--- src/rtl/serial_add_ctrl_if.sv ---
// Operand/opcode request and result bus for serial_add_ctrl; zero/overflow exist only with SERIAL_ADD_FLAGS_EN.
// Master issues start with operands; slave answers with busy, a done pulse and held result/carry_out.
interface serial_add_ctrl_if #(
  parameter int WIDTH = 4
);
  logic             start;
  logic [WIDTH-1:0] op_a;
  logic [WIDTH-1:0] op_b;
  logic             sub;
  logic             busy;
  logic             done;
  logic [WIDTH-1:0] result;
  logic             carry_out;
`ifdef SERIAL_ADD_FLAGS_EN
  logic             zero;
  logic             overflow;

  modport master (output start, op_a, op_b, sub,
                  input  busy, done, result, carry_out, zero, overflow);
  modport slave  (input  start, op_a, op_b, sub,
                  output busy, done, result, carry_out, zero, overflow);
`else
  modport master (output start, op_a, op_b, sub,
                  input  busy, done, result, carry_out);
  modport slave  (input  start, op_a, op_b, sub,
                  output busy, done, result, carry_out);
`endif
endinterface

--- src/rtl/serial_add_ctrl.sv ---
// Bit-serial add/sub around a single add1 cell; SERIAL_ADD_FLAGS_EN adds zero/overflow outputs.
// Latency WIDTH+1 cycles start->done; no backpressure, start is ignored while busy.
module add1 (
  input  logic a,
  input  logic b,
  input  logic carry_in,
  output logic out,
  output logic carry_out
);
  assign out       = a ^ b ^ carry_in;
  assign carry_out = (a & b) | (carry_in & (a ^ b));
endmodule

module serial_add_ctrl #(
  parameter int WIDTH = 4
) (
  input  logic            clk,
  input  logic            rst,
  serial_add_ctrl_if.slave bus
);
  localparam int CNT_W = $clog2(WIDTH);
  localparam logic [CNT_W-1:0] CNT_LAST = CNT_W'(WIDTH - 1);

  typedef enum logic [1:0] {IDLE, RUN, DONE} state_t;

  state_t           state_q, state_d;
  logic [CNT_W-1:0] cnt_q, cnt_d;
  logic [WIDTH-1:0] a_sh_q, a_sh_d;
  logic [WIDTH-1:0] b_sh_q, b_sh_d;
  logic [WIDTH-1:0] res_sh_q, res_sh_d;
  logic             carry_q, carry_d;
  logic [WIDTH-1:0] result_q, result_d;
  logic             cout_q, cout_d;
`ifdef SERIAL_ADD_FLAGS_EN
  logic             zero_q, zero_d;
  logic             ovf_q, ovf_d;
`endif

  logic             sum_bit;
  logic             sum_cout;
  logic [WIDTH-1:0] res_shift;

  add1 u_add1 (
    .a         (a_sh_q[0]),
    .b         (b_sh_q[0]),
    .carry_in  (carry_q),
    .out       (sum_bit),
    .carry_out (sum_cout)
  );

  always_comb begin
    state_d   = state_q;
    cnt_d     = cnt_q;
    a_sh_d    = a_sh_q;
    b_sh_d    = b_sh_q;
    res_sh_d  = res_sh_q;
    carry_d   = carry_q;
    result_d  = result_q;
    cout_d    = cout_q;
`ifdef SERIAL_ADD_FLAGS_EN
    zero_d    = zero_q;
    ovf_d     = ovf_q;
`endif
    res_shift = {sum_bit, res_sh_q[WIDTH-1:1]};

    case (state_q)
      RUN: begin
        a_sh_d   = a_sh_q >> 1;
        b_sh_d   = b_sh_q >> 1;
        res_sh_d = res_shift;
        carry_d  = sum_cout;
        if (cnt_q == CNT_LAST) begin
          cnt_d    = '0;
          result_d = res_shift;
          cout_d   = sum_cout;
`ifdef SERIAL_ADD_FLAGS_EN
          zero_d   = (res_shift == '0);
          // carry_q here is the carry into the MSB
          ovf_d    = carry_q ^ sum_cout;
`endif
          state_d  = DONE;
        end else begin
          cnt_d = cnt_q + CNT_W'(1);
        end
      end
      default: begin
        // IDLE and DONE both accept a new request; subtract is A + ~B + 1
        if (bus.start) begin
          a_sh_d  = bus.op_a;
          b_sh_d  = bus.op_b ^ {WIDTH{bus.sub}};
          carry_d = bus.sub;
          cnt_d   = '0;
          state_d = RUN;
        end else begin
          state_d = IDLE;
        end
      end
    endcase
  end

  always_ff @(posedge clk or posedge rst) begin
    if (rst) begin
      state_q  <= IDLE;
      cnt_q    <= '0;
      a_sh_q   <= '0;
      b_sh_q   <= '0;
      res_sh_q <= '0;
      carry_q  <= 1'b0;
      result_q <= '0;
      cout_q   <= 1'b0;
`ifdef SERIAL_ADD_FLAGS_EN
      zero_q   <= 1'b0;
      ovf_q    <= 1'b0;
`endif
    end else begin
      state_q  <= state_d;
      cnt_q    <= cnt_d;
      a_sh_q   <= a_sh_d;
      b_sh_q   <= b_sh_d;
      res_sh_q <= res_sh_d;
      carry_q  <= carry_d;
      result_q <= result_d;
      cout_q   <= cout_d;
`ifdef SERIAL_ADD_FLAGS_EN
      zero_q   <= zero_d;
      ovf_q    <= ovf_d;
`endif
    end
  end

  assign bus.busy      = (state_q == RUN);
  assign bus.done      = (state_q == DONE);
  assign bus.result    = result_q;
  assign bus.carry_out = cout_q;
`ifdef SERIAL_ADD_FLAGS_EN
  assign bus.zero      = zero_q;
  assign bus.overflow  = ovf_q;
`endif
endmodule

--- src/flat_wrapper.sv ---
// flat-port wrapper written by rule: the top's interface ports become plain ports
module serial_add_ctrl_flat 
#(
  parameter int WIDTH = 4
)
  (clk, rst, bus_start, bus_op_a, bus_op_b, bus_sub, bus_busy, bus_done, bus_result, bus_carry_out);
  serial_add_ctrl_if #(.WIDTH(WIDTH)) bus_i ();
  input  logic clk;
  input  logic rst;
  input wire logic [$bits(bus_i.start)-1:0] bus_start;
  input wire logic [$bits(bus_i.op_a)-1:0] bus_op_a;
  input wire logic [$bits(bus_i.op_b)-1:0] bus_op_b;
  input wire logic [$bits(bus_i.sub)-1:0] bus_sub;
  output wire logic [$bits(bus_i.busy)-1:0] bus_busy;
  output wire logic [$bits(bus_i.done)-1:0] bus_done;
  output wire logic [$bits(bus_i.result)-1:0] bus_result;
  output wire logic [$bits(bus_i.carry_out)-1:0] bus_carry_out;
  assign bus_i.start = bus_start;
  assign bus_i.op_a = bus_op_a;
  assign bus_i.op_b = bus_op_b;
  assign bus_i.sub = bus_sub;
  assign bus_busy = bus_i.busy;
  assign bus_done = bus_i.done;
  assign bus_result = bus_i.result;
  assign bus_carry_out = bus_i.carry_out;
  serial_add_ctrl #(.WIDTH(WIDTH)) u_core (.clk(clk), .rst(rst), .bus(bus_i));
endmodule
--- config.mk ---
export PLATFORM = ihp-sg13g2
export DESIGN_NAME = serial_add_ctrl_flat
export DESIGN_NICKNAME = d
export VERILOG_FILES = /design/src/rtl/serial_add_ctrl_if.sv /design/src/rtl/serial_add_ctrl.sv /design/src/flat_wrapper.sv
export SDC_FILE = /design/constraint.sdc
export NUM_CORES = 1
export LEC_CHECK = 0
export ABC_CLOCK_PERIOD_IN_PS = 1400
export BUFFER_PORTS_ARGS = -buffer_cell sg13g2_buf_4
export CAP_MARGIN = 40
export CORE_MARGIN = 20
export CORE_UTILIZATION = 40
export CTS_CLUSTER_SIZE = 8
export DETAILED_ROUTE_END_ITERATION = 6
export PLACE_DENSITY = 0.57
export SYNTH_ARGS = -nofsm -noshare
export SYNTH_HDL_FRONTEND = slang
export SYNTH_SLANG_ARGS = --single-unit
export TNS_END_PERCENT = 10
--- constraint.sdc ---
create_clock -name clk -period 1.4 [get_ports clk]
set_clock_uncertainty 0.2 [all_clocks]
set_input_delay 0.14 -clock clk [delete_from_list [all_inputs] [get_ports clk]]
set_output_delay 0.14 -clock clk [all_outputs]
set_load 0.1 [all_outputs]
==> results of run 1 <==
-- layout make-up --
class / instances / area (um^2) / area share, %
Clock inverter: 3 / 16.3 / 0.746
Inverter: 3 / 29.0 / 1.33
Sequential cell: 21 / 1030 / 47.0
Clock buffer: 5 / 45.4 / 2.07
Multi-Input combinational cell: 55 / 655 / 29.9
Timing Repair Buffer: 31 / 414 / 18.9
-- registers in the layout (all words and copies together), names as in the netlist --
name and count:
u_core.state_q 2, u_core.bus.result 4, u_core.a_sh_q 4, u_core.carry_q 1, u_core.res_sh_q 3, u_core.b_sh_q 4, u_core.bus.carry_out 1, u_core.cnt_q 2
-- where the power goes --
group | switching (uW) | internal, uW | total [uW]
Combinational | 541 | 411 | 952
Sequential | 95.3 | 1170 | 1260
Clock | 132 | 77.9 | 210
Total | 768 | 1660 | 2430
-- worst max-delay path, cell delays in order (launching register included) --
cell and delay, ps:
dfrbpq_1 190, nand2b_2 150, inv_8 40, buf_1 130, buf_4 200
-- through the flow --
step / cell area, um^2 / setup WS, ps / cells / power [uW]
3_3_place_gp: 2030 / 291 / 104 / 2220
3_5_place_dp: 2030 / 255 / 104 / 2230
5_1_grt: 2190 / 85.5 / 118 / 2550
2_1_floorplan: 1790 / 253 / 84 / 2050
4_1_cts: 2190 / 137 / 118 / 2450
6_report: 2190 / 144 / 118 / 2430
-- logic make-up after synthesis --
kind of cell,synth area share (%)
simple gates,9.95
xor+xnor,4.87
mux,15.2
flops,57.6
buf+inv,5.79
compound gates,6.60
-- how the worst max path moves through the flow --
stage          slack (ps)              start                   end  depth (start not counted)
2_1_floorplan         250  u_core.state_q[1]              bus_done                          1
3_3_place_gp          290  u_core.state_q[1]  u_core.bus.result[2]                          4
3_5_place_dp          260  u_core.state_q[1]  u_core.bus.carry_out                          4
4_1_cts               140  u_core.state_q[1]              bus_busy                          4
5_1_grt                90  u_core.state_q[1]              bus_busy                          4
6_report              140  u_core.state_q[1]              bus_busy                          4
-- placed cells by master, fill, tap and decap left out --
| cell type | count |
|---|---|
| dfrbpq_1 | 21 |
| buf_4 | 18 |
| mux2_1 | 15 |
| a21oi_1 | 9 |
| nor2_1 | 8 |
| buf_2 | 7 |
| dlygate4sd3_1 | 6 |
| nor2b_1 | 5 |
| inv_1 | 5 |
| xnor2_1 | 5 |
| buf_1 | 5 |
| nand2_1 | 4 |
| o21ai_1 | 4 |
| xor2_1 | 1 |
| nand3_1 | 1 |
| nand2b_1 | 1 |
| nand2b_2 | 1 |
| inv_8 | 1 |
| and3_1 | 1 |
-- metal layers --
layer | wire length [um] | part of all wire, % | GRT usage, % | vias up
Metal3 | 1330 | 47 | 6.69 | 2
Metal4 | 2 | 0.071 | 0 | 0
Metal1 | - | - | - | 362
Metal5 | 0 | 0 | 0 | -
Metal2 | 1480 | 52 | 9.75 | 289
==> impl_metrics.json, run 1 <==
{
  "synthFlopType": "dfrbpq_1",
  "holdPathEnd": "u_core.b_sh_q[0]",
  "final_core_util_pct": 54.6,
  "cts.sinks": 21,
  "gp_congestion": 0.507,
  "synth_seq_area_share_pct": 57.6,
  "dieWidth_um": 107,
  "slew_headroom_pct": 91.8,
  "portBuffers": 18,
  "grt_pass1_vias": 768,
  "clock-root-buffer": "buf_2",
  "vias": 653,
  "period_needed_ps": 1260,
  "synth_largest_area_cell": "dfrbpq_1",
  "yosysMostFrequentCell": "dfrbpq_1",
  "area_delta_synth_final_pct": 22.4,
  "whs_path_depth": 4,
  "drc": 0,
  "placement_rows": 16,
  "ys_top_cells_by_area": "dfrbpq_1 (58%), mux2_1 (15%), a21oi_1 (4.6%)",
  "startpoint_type": "flop",
  "p_per_area_nw_per_um2": 1110,
  "ys_warn_count": 1,
  "r2r_slack_ps": 260,
  "clk_pin_slew_ps": 70,
  "critPathRequiredTime_ps": 1060,
  "via_per_inst": 5.53,
  "grt-ovfl-total": 0,
  "cts_setup_buffers": 0,
  "max_freq_mhz": 796,
  "finalMaxSlewViolations": 0,
  "cts_tree": "built",
  "ys_top_cells_by_count": "dfrbpq_1 (21), mux2_1 (15), a21oi_1 (9), nor2_1 (8)",
  "syn-instance-count": 84,
  "grt.total_usage_pct": 4.02,
  "n_antenna_cell": 0,
  "rr_worst_depth": 4,
  "vdd_drop_max_mv": 4.67,
  "cts_buffers": 5,
  "nFillCells": 218,
  "finalHoldViolCount": 0,
  "grt_pass1_wl_mm": 4.76,
  "hpwlAfterDp_mm": 2.10,
  "antenna_found_initial": 0,
  "routed_wl_mm": 2.81,
  "yosysUniqueCellTypes": 17,
  "endpoint_kind": "output port",
  "cts-hold-fix-buffers": 6,
  "synth_nets": 96,
  "run_status": "complete, no violations",
  "cts_resized": 0,
  "setup_viol": 0,
  "htree_levels": 2,
  "grt_setup_unrepaired": "false",
  "die_height_um": 107,
  "synth_area_um2": 1790,
  "drv_cap": 0,
  "path_class": "flop to output port",
  "clk_latency_ps": 190,
  "holdWs_ps": 55.6,
  "ant_nets": 0,
  "fin_crit_sh_pct": 89.7,
  "drv_fanout": 0,
  "min_from": "bus_op_b[0]",
  "r2r_end": "u_core.bus.result[2]",
  "setup_tns_ps": 0,
  "die-area_um2": 11400,
  "avgSynthCellArea_um2": 21.3,
  "worstMarginPinSlew_ps": 206,
  "worstReg2RegStart": "u_core.state_q[1]",
  "synth.top_cell.area_share_pct": 57.6,
  "worst-endpoint-arrival_ps": 920,
  "initial_utilization_pct": 44.6,
  "core_area_um2": 4010,
  "leakagePower_uw": 0.129,
  "grt_max_degree": 9,
  "crit_path_max_fanout": 6,
  "io_pins": 19,
  "drtPass1Iterations": 3,
  "hold_class": "primary input to flop",
  "clock_path_buffers": 2,
  "drive_above_1_share_pct": 22.9,
  "wire_per_inst_um": 23.8,
  "final_net_count": 129,
  "drt_iter0_drc": 21,
  "yosys_register_bits": 21,
  "num_tap_cells": 0
}
Note: power is estimated with default switching activity, not from simulation.
==> run 2, diff against run 1 <==
- CELL_PAD_IN_SITES_DETAIL_PLACEMENT: unset -> 2
- CELL_PAD_IN_SITES_GLOBAL_PLACEMENT: unset -> 2
- CORE_UTILIZATION: 40 -> 30
- PLACE_DENSITY: 0.57 -> 0.61
==> run 2 against run 1 <==
  * Die area grew 20%
  * Wire length increased by 10%
  * Global-route usage shrank 0.58 points
  * Final cell count unchanged
  * Setup slack lost 45 ps
  * Via count up 0.15%
  * Largest power group unchanged
  * Highest routed layer unchanged
  * Critical endpoint unchanged
  * Critical path type unchanged
  * Sequential share of layout area fell by 0.77 points
==> impl_metrics.json, run 2 (synthesized netlist as in run 1, its figures left out) <==
{
  "cts.sinks": 21,
  "drt_iter0_drc": 32,
  "vias": 654,
  "intPower_uw": 1720,
  "ant_nets": 0,
  "initial_utilization_pct": 32.4,
  "setup_viol": 0,
  "grt_pass1_vias": 729,
  "drc": 0,
  "cts_buffers": 5,
  "drive_above_1_share_pct": 22.9,
  "r2r_end": "u_core.bus.result[2]",
  "p_per_area_nw_per_um2": 1130,
  "seqPwrFrac_pct": 50.9,
  "net-switching-power_uw": 790,
  "io_pins": 19,
  "grt-ovfl-total": 0,
  "vdd_drop_max_mv": 3.80,
  "layout_common_cells": "buf_4 (23), dfrbpq_1 (21), mux2_1 (15), a21oi_1 (9), nor2_1 (8)",
  "placed_area_um2": 2020,
  "die-area_um2": 13700,
  "grt_pass1_wl_mm": 4.96,
  "startpoint_type": "flop",
  "period_needed_ps": 1300,
  "p_sw_share_pct": 31.5,
  "finalMaxSlewViolations": 0,
  "path_class": "flop to output port",
  "cp-startpoint": "u_core.state_q[1]",
  "slew_headroom_pct": 91.8,
  "portBuffers": 18,
  "layout.cells.most_common": "buf_4",
  "clk_pin_slew_ps": 40,
  "critPathRequiredTime_ps": 1060,
  "r2r_slack_ps": 270,
  "run_status": "complete, no violations",
  "antenna_found_initial": 0,
  "clock-root-buffer": "buf_4",
  "worstReg2RegStart": "u_core.state_q[1]",
  "grt_setup_unrepaired": "false",
  "grt_max_degree": 9,
  "crit_path_max_fanout": 8,
  "routed_wl_mm": 3.11,
  "whs_path_depth": 4,
  "power_frac_clock_pct": 11.1,
  "setup_tns_ps": 0,
  "gp_congestion": 0.478,
  "num_tap_cells": 0,
  "combPwrFrac_pct": 37.9,
  "dp_cells": 103,
  "die_height_um": 117,
  "finalHoldViolCount": 0,
  "rr_worst_depth": 4,
  "dieWidth_um": 117,
  "wire_per_inst_um": 26.3,
  "drtPass1Iterations": 4,
  "final_area_um2": 2220,
  "drv_fanout": 0,
  "htree_levels": 2,
  "area_delta_synth_final_pct": 24.5,
  "via_per_inst": 5.54,
  "cts_tree": "built",
  "final_net_count": 129,
  "hold_class": "primary input to flop",
  "clock_path_buffers": 2,
  "max_freq_mhz": 769,
  "clk_latency_ps": 190,
  "fin_cells": 118,
  "worstMarginPinSlew_ps": 205,
  "leakagePower_uw": 0.217,
  "fin_crit_sh_pct": 92.9,
  "placement_rows": 19,
  "worst-endpoint-arrival_ps": 960,
  "hpwlAfterDp_mm": 2.31,
  "critPathCapture": "bus_busy",
  "core_area_um2": 5520,
  "drv_cap": 0,
  "grt.total_usage_pct": 3.44,
  "n_antenna_cell": 0,
  "endpoint_kind": "output port"
}
run 2: cell count changes in the layout (fill, tap and decap cells not counted):
cell,delta
buf_1,-1
buf_4,+5
buf_2,-5
dlygate4sd3_1,+1
run 2: layer usage:
layer	up-vias	wire length, um	GRT usage, %	share of wire (%)
Metal3	2	1280	4.97	41
Metal1	360	-	-	-
Metal2	292	1820	9.36	59
Metal4	0	7	0	0.23
Metal5	-	0	0	0
run 2: cell type report:
class | count | area (um^2)
Clock buffer | 5 | 72.6
Timing Repair Buffer | 31 | 423
Sequential cell | 21 | 1030
Clock inverter | 3 | 16.3
Inverter | 3 | 29.0
Fill cell | 357 | 3290
Multi-Input combinational cell | 55 | 655
run 2: power by group through the flow:
stage	sequential, uW	combinational [uW]	clock [uW]
floorplan	1480	569	0
detailed placement	1290	951	0
global route	1300	1020	309
global placement	1290	936	0
finish	1280	951	279
CTS	1280	965	291
run 2: how the worst min path moves through the flow:
stage / slack [ps] / endpoint / start
6_report: 50 / u_core.b_sh_q[3] / bus_sub
5_1_grt: 80 / u_core.b_sh_q[3] / bus_sub
4_1_cts: 20 / u_core.b_sh_q[3] / bus_sub
3_5_place_dp: 80 / u_core.a_sh_q[1] / u_core.a_sh_q[2]
3_3_place_gp: 80 / u_core.a_sh_q[1] / u_core.a_sh_q[2]
2_1_floorplan: 50 / u_core.a_sh_q[3] / bus_op_a[3]
run 2: stage by stage:
stage	setup slack, ps	hold slack [ps]	total power [uW]	utilization [%]
2_1_floorplan	253	49.9	2050	-
3_3_place_gp	282	76.2	2220	36.6
3_5_place_dp	260	78.0	2240	36.6
4_1_cts	87.9	21.9	2540	40.3
5_1_grt	15.8	75.6	2630	40.3
6_report	98.9	45.9	2510	40.3
run 2: repair_timing:
action                                  in CTS  in global routing
resized for setup                            0                  0
endpoints found under the setup margin       0                  0
setup buffers                                0                  0
hold buffers                                 7                  0
endpoints found under the hold margin        6                  0
run 2: worst max-delay path, cell delays in order (launching register included):
cell,delay [ps]
dfrbpq_1,180
nand2b_2,150
inv_8,50
buf_1,170
buf_4,220
